<file path="config.mk">
export PLATFORM = ihp-sg13g2
export DESIGN_NAME = mac_accumulator
export DESIGN_NICKNAME = d
export VERILOG_FILES = /design/src/rtl/mac_accumulator.sv
export SDC_FILE = /design/constraint.sdc
export NUM_CORES = 1
export LEC_CHECK = 0
export ABC_AREA = 1
export BUFFER_PORTS_ARGS = -buffer_cell sg13g2_buf_4
export CAP_MARGIN = 40
export CORE_MARGIN = 20
export CORE_UTILIZATION = 55
export CTS_CLUSTER_DIAMETER = 200
export DETAILED_ROUTE_END_ITERATION = 6
export GPL_TIMING_DRIVEN = 0
export PLACE_DENSITY = 0.71
export REMOVE_ABC_BUFFERS = 1
export SLEW_MARGIN = 10
export SYNTH_ARGS = -nofsm -noshare
export SYNTH_HDL_FRONTEND = slang
export SYNTH_SLANG_ARGS = --single-unit
export TNS_END_PERCENT = 50
</file>
<file path="constraint.sdc">
create_clock -name clk -period 4.6 [get_ports clk]
set_input_delay 1.15 -clock clk [delete_from_list [all_inputs] [get_ports clk]]
set_output_delay 1.15 -clock clk [all_outputs]
set_load 0.005 [all_outputs]
</file>
<file path="src/rtl/mac_accumulator.sv">
// Streaming signed fixed-point multiply-accumulate: KLEN products per window, summed at full
// precision, rescaled by Q, saturated to N bits and presented on a valid/ready output.
module mac_accumulator #(
    parameter int unsigned N     = 16,
    parameter int unsigned Q     = 12,
    parameter int unsigned KLEN  = 9,
    parameter int unsigned ACC_W = 2*N+4
) (
    input  logic         clk,
    input  logic         rst,
    input  logic         in_valid,
    output logic         in_ready,
    input  logic [N-1:0] din,
    input  logic [N-1:0] weight,
    output logic         out_valid,
    input  logic         out_ready,
    output logic [N-1:0] dout,
    output logic         sat
);

    localparam int unsigned PW    = 2*N;
    localparam int unsigned CNT_W = (KLEN > 1) ? $clog2(KLEN) : 1;

    // Saturation bounds of the N-bit output, expressed at accumulator width.
    localparam logic signed [ACC_W-1:0] MAX_V = {{(ACC_W-N+1){1'b0}}, {(N-1){1'b1}}};
    localparam logic signed [ACC_W-1:0] MIN_V = ~MAX_V;

    logic                    en;
    logic                    p_valid_q, p_valid_d;
    logic signed [PW-1:0]    p_q, p_d;
    logic                    p_last_q, p_last_d;
    logic [CNT_W-1:0]        tap_cnt_q, tap_cnt_d;
    logic signed [ACC_W-1:0] acc_q, acc_d;
    logic                    out_valid_q, out_valid_d;
    logic [N-1:0]            dout_q, dout_d;
    logic                    sat_q, sat_d;

    logic signed [PW-1:0]    din_x, wt_x;
    logic signed [ACC_W-1:0] sum, r;
    logic                    last_tap;

    assign en        = !out_valid_q || out_ready;
    assign in_ready  = en;
    assign out_valid = out_valid_q;
    assign dout      = dout_q;
    assign sat       = sat_q;

    always_comb begin
        p_valid_d   = p_valid_q;
        p_d         = p_q;
        p_last_d    = p_last_q;
        tap_cnt_d   = tap_cnt_q;
        acc_d       = acc_q;
        out_valid_d = out_valid_q;
        dout_d      = dout_q;
        sat_d       = sat_q;

        din_x    = PW'($signed(din));
        wt_x     = PW'($signed(weight));
        last_tap = (tap_cnt_q == CNT_W'(KLEN-1));
        sum      = acc_q + ACC_W'(p_q);
        r        = sum >>> Q;

        if (en) begin
            // Stage 1: capture the product of the accepted pair.
            p_valid_d = in_valid;
            if (in_valid) begin
                p_d       = din_x * wt_x;
                p_last_d  = last_tap;
                tap_cnt_d = last_tap ? '0 : tap_cnt_q + CNT_W'(1);
            end

            // Stage 2: en implies any pending result is consumed this cycle.
            out_valid_d = 1'b0;
            if (p_valid_q) begin
                if (!p_last_q) begin
                    acc_d = sum;
                end else begin
                    acc_d       = '0;
                    out_valid_d = 1'b1;
                    if (r > MAX_V) begin
                        dout_d = MAX_V[N-1:0];
                        sat_d  = 1'b1;
                    end else if (r < MIN_V) begin
                        dout_d = MIN_V[N-1:0];
                        sat_d  = 1'b1;
                    end else begin
                        dout_d = r[N-1:0];
                        sat_d  = 1'b0;
                    end
                end
            end
        end
    end

    always_ff @(posedge clk) begin
        if (rst) begin
            p_valid_q   <= 1'b0;
            p_q         <= '0;
            p_last_q    <= 1'b0;
            tap_cnt_q   <= '0;
            acc_q       <= '0;
            out_valid_q <= 1'b0;
            dout_q      <= '0;
            sat_q       <= 1'b0;
        end else begin
            p_valid_q   <= p_valid_d;
            p_q         <= p_d;
            p_last_q    <= p_last_d;
            tap_cnt_q   <= tap_cnt_d;
            acc_q       <= acc_d;
            out_valid_q <= out_valid_d;
            dout_q      <= dout_d;
            sat_q       <= sat_d;
        end
    end

endmodule

</file>
# Word level (Yosys, flattened, before mapping)
# Index checks and enable logic that the tools add are counted.
totals:
  ff_bits: 92
  wordCells: 27
op_classes:
  add_sub_neg: 2
  mul: 1
  magnitude_cmp: 2
  eq_ne: 1
  mux: 8
  reduce_logical: 5
ops:
  columns: ["operator", "count"]
  rows:
  - ["$add A36 B32 Y36", 1]
  - ["$mux W36", 1]
  - ["$mul A16 B16 Y32", 1]
  - ["$mux W16", 2]
  - ["$gt A24 B16 Y1 const B", 1]
  - ["$lt A24 B16 Y1 const B", 1]
  - ["$add A4 B1 Y4 const B", 1]
  - ["$eq A4 B4 Y1 const B", 1]
  - ["$mux W1", 4]
  - ["$mux W4", 1]
  - ["$reduce_and A2 Y1", 2]
  - ["$reduce_and A3 Y1", 1]
  - ["$logic_not A1 Y1", 1]
  - ["$logic_or A1 B1 Y1", 1]

# Depth between registers and ports, before layout
# Gate-level depths: netlist of the first run.
logic_depth:
  word_depth: 4
  depth_mapped: 49
  depth_no_buf: 48

# Worst setup path after synthesis of the first run
# OpenSTA, ideal clock, no wires.
synth_timing:
  kind: "input port to flip-flop"
  from: "in din[5]"
  to: "reg p_q[31]"
  setup_ps: 121
  arrival_time_ps: 4054
  setup_slack_ps: 425
  path_stages: 34
  path_buffers: 2
  cell_sequence: "buf_16 buf_8 nand2_1 xnor2_1 xnor2_1 xnor2_1 xor2_1 xor2_1 xor2_1 xor2_1 xor2_1 xor2_1 xor2_1 xor2_1 xnor2_1 nor2_2 inv_1 nand2_1 nor2_1 nand3_1 nand2_2 nand2_2 nand2_2 nand2_2 nand2_2 nand3_1 nand2_2 nand2_2 nand2_2 nand2_2 nand3_1 nand2_2 nor2_2 nor2_2"
synth_between:
  elab_chain_cells: 1
synth_rtl:
  columns: ["item", "line", "rtl"]
  rows:
  - ["start: declaration", "13", "input logic [N-1:0] din,"]
  - ["$mul A16 B16 Y32", "68", "p_d = din_x * wt_x;"]
  - ["end signal: assignment", "108", "p_q <= p_d;"]
  - ["end: declaration", "30", "logic signed [PW-1:0] p_q, p_d;"]
# No other way between the ends.
# A chain may end at the register's enable or synchronous reset.

# Worst setup path in the final report of the first run
layout_timing:
  from: "in din[2]"
  to: "reg p_q[31]"
# Same word-level chain as after synthesis.

==> impl_metrics.py, run 1 <==
metrics = {
    "run_status": {
        "outcome": "complete, but fails checks",
        "violations": "max-fanout violations",
    },
    "floorplan": {
        "tap_cells": 0,
        "initial_core_util_pct": 55.8,
        "die_w_um": 274,
        "fp.dieH_um": 274,
        "io_pins": 55,
        "rows": 61,
        "die-area_mm2": 0.0749,
        "core_area_mm2": 0.0538,
    },
    "yosys": {
        "synth_compound_area_share_pct": 14.2,
        "synth-main-ff-cell": "dfrbpq_1",
        "avgSynthCellArea_um2": 11.1,
        "synthXorXnorAreaFrac_pct": 26.5,
        "synth_most_common_cell": "nand2_1",
        "seq_area_frac_synth_pct": 15.0,
        "synthMuxAreaShare_pct": 0,
        "synth_cells": 2695,
        "yosys-top-cells-count": "nand2_1, xnor2_1, xor2_1",
        "ys_ff_latch": 92,
        "synth_cell_type_count": 34,
        "yosysTopAreaCell": "dfrbpq_1",
        "netlist_area_mm2": 0.0300,
        "yosys.area_share.simple_pct": 34.2,
        "ys_top_cells_by_area": "dfrbpq_1, xnor2_1, nand2_1",
        "synth_comb_area_leader": "simple AND/OR/NAND/NOR gates",
        "ys.warnings.count": 1,
        "synth_top_area_share_pct": 15.0,
    },
    "worst_setup_path": {
        "cp-start-kind": "primary input",
        "path_max_fanout": 8,
        "slowest_delay_ns": 0.18,
        "crit_slowest_cell": "xnor2_1",
        "critPathKind": "in -> reg",
        "crit_path_frequent_cell": "nand2_2",
        "arrival_ns": 4.68,
        "worstPathRequired_ns": 4.78,
        "end_kind": "flop",
    },
    "timing": {
        "finalCritPeriodShare_pct": 97.7,
        "hold_violations": 0,
        "final.setup_skew_ns": 0.00964,
        "maxSlewHeadroom_pct": 87.0,
        "drv_fanout": 1,
        "period_needed_ns": 4.49,
        "slew_viol_final": 0,
        "fmax_mhz": 223,
        "rsz0062_at_grt": "yes",
        "setup_viol": 0,
        "tightest_slew_ns": 0.325,
    },
    "clock_tree": {
        "cts_tree": "built",
        "clock-sinks": 92,
        "cts.clk_slew.worst_paths_ns": 0.03,
        "h-tree-depth": 4,
        "clockRootBuffer": "buf_8",
        "cts_buffer_depth": 2,
        "cts_inserted_buffers": 17,
        "clk_latency_ns": 0.30,
    },
    "global_routing": {
        "grt_antenna_before_repair": 0,
        "grt_max_degree": 17,
        "metal4_usage_pct": 0.250,
        "gr-usage-metal3_pct": 15.7,
        "busiest_layer": "Metal2",
        "grt_overflow": 0,
        "grt_pass1_wl_um": 91700,
        "grt_use_metal2_pct": 23.6,
        "grt.total_usage_pct": 9.68,
        "grt_pass1_vias": 16068,
    },
    "final_layout": {
        "final_layout_size_suffix_gt1_share_pct": 10.4,
        "n_antenna_cell": 0,
        "syn_to_final_growth_pct": 9.95,
        "fin_util_pct": 61.4,
        "finalNetCount": 2994,
    },
    "route": {
        "wirelength_um": 57900,
        "drt_pass1_iterations": 5,
        "dr_wl_metal3_um": 24900,
        "num_vias": 16571,
        "drc": 0,
        "dr_wl_metal4_um": 2920,
        "wl_metal2_um": 30100,
        "antenna_left": 0,
        "wire_per_inst_um": 19.6,
        "viasPerCell": 5.60,
        "drtIter0Drc": 756,
    },
    "placed_design": {
        "place_congestion": 0.507,
        "hpwl_um": 48200,
        "io_buffers": 54,
    },
    "min_path": {
        "hp-class": "reg -> reg",
    },
    "flow_run": {
        "drv_cap": 0,
    },
}
==> routing by layer <==
| metal | vias up | share of wire [%] |
|---|---|---|
| Metal1 | 8887 | - |
| Metal2 | 7248 | 52 |
| Metal3 | 433 | 43 |
| Metal4 | 3 | 5.0 |
| Metal5 | - | 0.017 |
==> sequential cells by signal, summed over array words and instances, names as in the netlist <==
| name | flops |
|---|---|
| tap_cnt_q | 4 |
| acc_q | 36 |
| sat | 1 |
| p_q | 32 |
| p_last_q | 1 |
| dout | 16 |
| p_valid_q | 1 |
| out_valid | 1 |
==> critical path: cells and delay by family <==
| kind | cells | cell delay, ns |
|---|---|---|
| buffers and inverters | 6 | 0.59 |
| XOR/XNOR | 4 | 0.58 |
| AND/OR/NAND/NOR | 34 | 2.38 |
==> per-stage QoR <==
stage	TNS [ns]	hold WS, ns	instance area (um2)	cells	worst slack (ns)
6_report	0	0.293	33000	2960	0.107
5_1_grt	-0.574	0.315	33000	2960	-0.157
4_1_cts	0	0.298	31500	2865	0.00116
3_5_place_dp	-5.34	0.290	30600	2838	-0.646
3_3_place_gp	-0.479	0.275	29800	2718	-0.158
2_1_floorplan	0	0.264	29000	2664	0.382
==> final cells by class <==
| type | instances | area [um2] |
|---|---|---|
| flip-flops and latches | 92 | 4510 |
| repair buffers | 275 | 3100 |
| clock inverters | 4 | 21.8 |
| tie cells | 92 | 668 |
| multi-input cells | 2241 | 22700 |
| fillers | 3076 | 20800 |
| clock buffers | 17 | 749 |
| inverters | 239 | 1330 |
==> placed cells by master (no fill, tap or decap), types with 2 or more instances in the layout <==
cell type | netlist | final
buf_2 | 34 | 33
tiehi | 1 | 92
nor2b_2 | 2 | 3
a21o_1 | 73 | 73
a22oi_1 | 16 | 16
and2_2 | 2 | 4
nand2b_2 | 6 | 6
buf_8 | 23 | 21
xor2_1 | 253 | 253
nand2b_1 | 86 | 86
inv_1 | 228 | 230
nor2_1 | 251 | 244
buf_4 | 13 | 62
buf_1 | 44 | 153
nand2_2 | 75 | 100
inv_2 | 11 | 12
nor3_1 | 22 | 22
nand3b_1 | 9 | 9
and2_1 | 80 | 78
xnor2_1 | 295 | 295
nor4_1 | 2 | 2
a21oi_1 | 215 | 206
nand2_1 | 528 | 503
buf_16 | 8 | 23
nor2_2 | 22 | 29
or2_1 | 14 | 14
a21oi_2 | 4 | 13
o21ai_1 | 126 | 126
nand3_1 | 93 | 93
nor2b_1 | 64 | 63
dfrbpq_1 | 92 | 92
==> cell families after synthesis <==
kind of cell    count (synthesis)
xor+xnor                      548
simple gates                 1258
other cells                     1
flops                          92
buf+inv                       361
compound gates                435
==> worst paths after layout <==
check             slack [ns]     start  cells past startpoint       end
setup / recovery        0.11    din[2]                     44   p_q[31]
hold reg to reg         0.29  acc_q[0]                      2  acc_q[0]
hold / removal          0.29  acc_q[0]                      2  acc_q[0]
setup reg to reg        0.96    p_q[0]                     46   dout[2]
==> timing repair <==
| action | in CTS | in global routing |
|---|---|---|
| setup buffers | 6 | 96 |
| endpoints found under the setup margin | 9 | 10 |
| hold buffers | 0 | 0 |
| gates cloned | 0 | 0 |
| pin swaps | 7 | 113 |
| resized for setup | 31 | 136 |
Power of run 1 is left out: the tool's default activity adds up to more than one toggle a clock period on the data nets, which glitch-free logic cannot reach.
==> inputs of run 2 (changes only) <==
--- a/config.mk
+++ b/config.mk
@@ -8,12 +8,14 @@
 export ABC_AREA = 1
 export BUFFER_PORTS_ARGS = -buffer_cell sg13g2_buf_4
 export CAP_MARGIN = 40
+export CELL_PAD_IN_SITES_DETAIL_PLACEMENT = 1
+export CELL_PAD_IN_SITES_GLOBAL_PLACEMENT = 1
 export CORE_MARGIN = 20
-export CORE_UTILIZATION = 55
+export CORE_UTILIZATION = 50
 export CTS_CLUSTER_DIAMETER = 200
 export DETAILED_ROUTE_END_ITERATION = 6
 export GPL_TIMING_DRIVEN = 0
-export PLACE_DENSITY = 0.71
+export PLACE_DENSITY_LB_ADDON = 0.1
 export REMOVE_ABC_BUFFERS = 1
 export SLEW_MARGIN = 10
 export SYNTH_ARGS = -nofsm -noshare
==> constraint.sdc (replaced) <==
create_clock -name clk -period 4.6 [get_ports clk]
set_input_delay 0.23 -clock clk [delete_from_list [all_inputs] [get_ports clk]]
set_output_delay 0.23 -clock clk [all_outputs]
set_load 0.005 [all_outputs]
==> run 2 against run 1 <==
  * The run still ends with max-fanout violations unresolved
  * Setup slack gained 0.34 ns
  * Critical endpoint is now p_q[30]
  * Die area grew 8.5%
  * Maximum frequency grew 8.2%
==> impl_metrics.py, run 2 (synthesized netlist as in run 1, its figures left out) <==
metrics = {
    "worst_setup_path": {
        "crit_path_frequent_cell": "nand2_2",
        "r2r-start": "p_q[0]",
        "critPathKind": "in -> reg",
        "rr_endpoint": "dout[7]",
        "worstSetupEndpoint": "p_q[30]",
        "arrival_ns": 4.34,
        "cp_top_family": "XOR/XNOR gates",
        "startpoint": "weight[6]",
        "cp_num_buf_inv": 4,
        "rrSetupSlack_ns": 0.84,
        "cp-start-kind": "primary input",
        "slowest_delay_ns": 0.25,
        "path_depth": 40,
        "worstPathRequired_ns": 4.78,
        "rr_worst_depth": 45,
        "path_max_fanout": 8,
        "end_kind": "flop",
        "crit_slowest_cell": "buf_1",
    },
    "clock_tree": {
        "post-cts-setup-buffer-count": 0,
        "cts_buffer_depth": 2,
        "cts_inserted_buffers": 17,
        "cts.clk_slew.worst_paths_ns": 0.03,
        "post_cts_resized": 0,
        "clockRootBuffer": "buf_8",
        "cts_tree": "built",
        "cts_hold_buf": 0,
        "clock-sinks": 92,
        "h-tree-depth": 4,
        "clk_latency_ns": 0.31,
    },
    "timing": {
        "rsz0062_at_grt": "no",
        "maxSlewHeadroom_pct": 87.7,
        "hold_violations": 0,
        "fmax_mhz": 241,
        "final.setup_skew_ns": 0.00983,
        "drv_fanout": 1,
        "period_needed_ns": 4.15,
        "slew_viol_final": 0,
        "tightest_slew_ns": 0.309,
        "finalCritPeriodShare_pct": 90.3,
        "setup_tns_ns": 0,
        "setup_viol": 0,
    },
    "floorplan": {
        "die-area_mm2": 0.0813,
        "initial_core_util_pct": 50.7,
        "rows": 64,
        "tap_cells": 0,
        "die_w_um": 285,
        "core_area_mm2": 0.0592,
        "io_pins": 55,
        "fp.dieH_um": 285,
    },
    "final_layout": {
        "final_area_mm2": 0.0314,
        "largest_reg_flops": 36,
        "n_antenna_cell": 0,
        "final_layout_size_suffix_gt1_share_pct": 6.74,
        "syn_to_final_growth_pct": 4.64,
        "regMostFlops": "acc_q",
        "final_cell_mix": "nand2_1, xnor2_1, xor2_1",
        "final_common_cell": "nand2_1",
        "fill_cells": 4737,
        "regArea_mm2": 0.00451,
        "finalNetCount": 2897,
        "fin_util_pct": 53.1,
        "multiInputGateArea_mm2": 0.0225,
    },
    "global_routing": {
        "grt_pass1_vias": 17246,
        "grt_max_degree": 17,
        "grt.total_usage_pct": 10.5,
        "grt_antenna_before_repair": 0,
        "grt_overflow": 0,
        "grt_pass1_wl_um": 104000,
    },
    "placed_design": {
        "place_congestion": 0.493,
        "io_buffers": 54,
        "hpwl_um": 56000,
        "placed_area_mm2": 0.0307,
    },
    "route": {
        "drtIter0Drc": 603,
        "drc": 0,
        "drt_pass1_iterations": 5,
        "dr_wl_metal4_um": 1700,
        "wire_per_inst_um": 22.6,
        "dr_wl_metal3_um": 27900,
        "viasPerCell": 5.68,
        "num_vias": 16257,
        "antenna_left": 0,
        "wl_metal2_um": 35000,
        "wirelength_um": 64700,
    },
    "run_status": {
        "violations": "max-fanout violations",
        "outcome": "complete, but fails checks",
    },
    "flow_run": {
        "drv_cap": 0,
    },
    "min_path": {
        "hp-class": "in -> reg",
    },
}
## run 2: cell count changes in the layout (fill, tap and decap cells not counted), moves of 8 or more
cell,change
nand2_2,-25
buf_4,-8
nand2_1,+25
buf_1,-29
buf_8,-20
a21oi_2,-9
buf_2,-33
a21oi_1,+9
## run 2: final cells by class
type	instances	area share (%)
clock buffers	17	2.38
multi-input cells	2241	71.5
clock inverters	4	0.0693
inverters	239	4.20
repair buffers	178	5.36
tie cells	92	2.12
flip-flops and latches	92	14.3
## run 2: tightest hold or removal path: stages
cell     delay [ns]
buf_4          0.07
a21oi_1        0.09
nor3_1         0.05
## run 2: routing by layer
metal | part of all wire [%] | track usage, %
Metal5 | 0.032 | 0
Metal4 | 2.6 | 0.0746
Metal3 | 43 | 16.5
Metal2 | 54 | 26.3
## run 2: worst min path at each step
| stage | slack (ns) | start | to | cells past startpoint |
|---|---|---|---|---|
| final | 0.17 | weight[0] | p_q[0] | 3 |
| after global placement | 0.27 | acc_q[0] | acc_q[0] | 2 |
| after CTS | 0.16 | out_ready | p_valid_q | 4 |
| after global routing | 0.16 | out_ready | p_valid_q | 4 |
| after floorplan | 0.26 | acc_q[0] | acc_q[0] | 2 |
| after detailed placement | 0.29 | acc_q[0] | acc_q[0] | 2 |
## run 2: per-stage QoR
step,instances,hold WS [ns],setup slack (ns)
6_report,2863,0.173,0.446
5_1_grt,2863,0.155,0.00830
4_1_cts,2863,0.163,0.453
3_5_place_dp,2842,0.293,0.141
3_3_place_gp,2718,0.274,0.731
2_1_floorplan,2664,0.264,1.30
Power of run 2 is left out for the same reason.
==> inputs of run 3 (changes only) <==
--- a/config.mk
+++ b/config.mk
@@ -10,11 +10,10 @@
 export CAP_MARGIN = 40
 export CELL_PAD_IN_SITES_DETAIL_PLACEMENT = 1
 export CELL_PAD_IN_SITES_GLOBAL_PLACEMENT = 1
-export CORE_MARGIN = 20
+export CORE_MARGIN = 35
 export CORE_UTILIZATION = 50
 export CTS_CLUSTER_DIAMETER = 200
 export DETAILED_ROUTE_END_ITERATION = 6
-export GPL_TIMING_DRIVEN = 0
 export PLACE_DENSITY_LB_ADDON = 0.1
 export REMOVE_ABC_BUFFERS = 1
 export SLEW_MARGIN = 10
==> run 3 against run 2 <==
  * The run still ends with max-fanout violations unresolved
  * Global-route usage shrank 2.6 points
  * Die area grew 22%
  * Maximum frequency grew 11%
  * Wire length down 7.7%
  * Cell count down 0.45%
  * Critical endpoint is now dout[2]
  * Largest cell class unchanged
==> impl_metrics.py, run 3 (synthesized netlist as in run 1, its figures left out) <==
metrics = {
    "run_status": {
        "outcome": "complete, but fails checks",
        "violations": "max-fanout violations",
    },
    "worst_setup_path": {
        "rrSetupSlack_ns": 0.87,
        "crit_path_frequent_cell": "nand2_1",
        "worstSetupEndpoint": "dout[2]",
        "end_kind": "flop",
        "r2r-start": "acc_q[1]",
        "rr_worst_depth": 46,
        "startpoint": "acc_q[1]",
        "rr_endpoint": "dout[2]",
        "slowest_delay_ns": 0.21,
        "crit_slowest_cell": "dfrbpq_1",
        "critPathKind": "reg -> reg",
        "worstPathRequired_ns": 4.78,
        "arrival_ns": 3.91,
        "path_max_fanout": 8,
        "cp-start-kind": "flop",
    },
    "final_layout": {
        "finalNetCount": 2884,
        "syn_to_final_growth_pct": 4.33,
        "regMostFlops": "acc_q",
        "fin_util_pct": 52.9,
        "n_antenna_cell": 0,
        "final_area_mm2": 0.0313,
        "final_layout_size_suffix_gt1_share_pct": 6.81,
        "final_cell_mix": "nand2_1, xnor2_1, xor2_1",
        "final_common_cell": "nand2_1",
        "largest_reg_flops": 36,
    },
    "route": {
        "antenna_left": 0,
        "drtIter0Drc": 562,
        "num_vias": 15758,
        "drt_pass1_iterations": 4,
        "wire_per_inst_um": 21.0,
        "viasPerCell": 5.53,
        "dr_wl_metal3_um": 27300,
        "wirelength_um": 59700,
        "drc": 0,
        "dr_wl_metal4_um": 733,
        "wl_metal2_um": 31600,
    },
    "timing": {
        "rsz0062_at_grt": "no",
        "drv_fanout": 1,
        "setup_viol": 0,
        "period_needed_ns": 3.73,
        "setup_tns_ns": 0,
        "fmax_mhz": 268,
        "slew_viol_final": 0,
        "maxSlewHeadroom_pct": 87.7,
        "finalCritPeriodShare_pct": 81.2,
        "final.setup_skew_ns": 0.00902,
        "hold_violations": 0,
        "tightest_slew_ns": 0.309,
    },
    "global_routing": {
        "grt.total_usage_pct": 7.86,
        "grt_pass1_vias": 16762,
        "grt_overflow": 0,
        "grt_pass1_wl_um": 98000,
        "grt_max_degree": 17,
        "grt_antenna_before_repair": 0,
    },
    "clock_tree": {
        "cts_buffer_depth": 2,
        "cts_tree": "built",
        "cts.clk_slew.worst_paths_ns": 0.03,
        "cts_hold_buf": 0,
        "clk_latency_ns": 0.30,
        "h-tree-depth": 4,
        "cts_inserted_buffers": 17,
        "post-cts-setup-buffer-count": 0,
        "clockRootBuffer": "buf_8",
        "post_cts_resized": 0,
        "clock-sinks": 92,
    },
    "floorplan": {
        "core_area_mm2": 0.0592,
        "initial_core_util_pct": 50.7,
        "rows": 64,
        "die_w_um": 315,
        "tap_cells": 0,
        "io_pins": 55,
        "fp.dieH_um": 315,
        "die-area_mm2": 0.0993,
    },
    "flow_run": {
        "drv_cap": 0,
    },
    "min_path": {
        "hp-class": "in -> reg",
    },
    "placed_design": {
        "placed_area_mm2": 0.0306,
        "io_buffers": 54,
        "place_congestion": 0.507,
        "hpwl_um": 52300,
    },
}
[run 3: cell count changes in the layout (fill, tap and decap cells not counted), sizes merged]
cell,previous run,this run
buf,195,182
[run 3: per-layer routing]
layer / share of wire [%] / track usage (%) / vias up
Metal1: - / - / 8677
Metal2: 53 / 18.7 / 6957
Metal3: 46 / 13.2 / 124
Metal4: 1.2 / 0.0300 / 0
Metal5: 0 / 0 / -
[run 3: per-stage QoR]
| stage | hold slack [ns] | setup slack, ns | instances |
|---|---|---|---|
| global route | 0.0789 | 0.372 | 2850 |
| floorplan | 0.264 | 1.30 | 2664 |
| detailed placement | 0.297 | 0.569 | 2829 |
| global placement | 0.276 | 0.697 | 2829 |
| CTS | 0.0851 | 0.832 | 2850 |
| finish | 0.104 | 0.865 | 2850 |
[run 3: critical path: cells and delay by family, from the launching register on]
kind                      cells  cell delay (ns)
and+or+nand+nor              41             2.88
DFF                           1             0.21
buffers and inverters         2             0.20
AOI/OAI and AO/OA             2             0.19
xor gates and xnor gates      1             0.14
[run 3: worst min-delay path by stage]
stage / to / start / cells past startpoint
after floorplan: acc_q[0] / acc_q[0] / 2
after global placement: acc_q[0] / acc_q[0] / 2
after detailed placement: tap_cnt_q[1] / tap_cnt_q[1] / 2
after CTS: acc_q[29] / rst / 2
after global routing: acc_q[29] / rst / 2
final: acc_q[29] / rst / 2
[run 3: area by class of cell]
cell class              instances  area [um2]
multi-input cells            2241       22500
repair buffers                165        1590
inverters                     239        1320
clock buffers                  17         749
tie cells                      92         668
clock inverters                 4        21.8
flip-flops and latches         92        4510
fillers                      4739       27900
Power of run 3 is left out for the same reason.
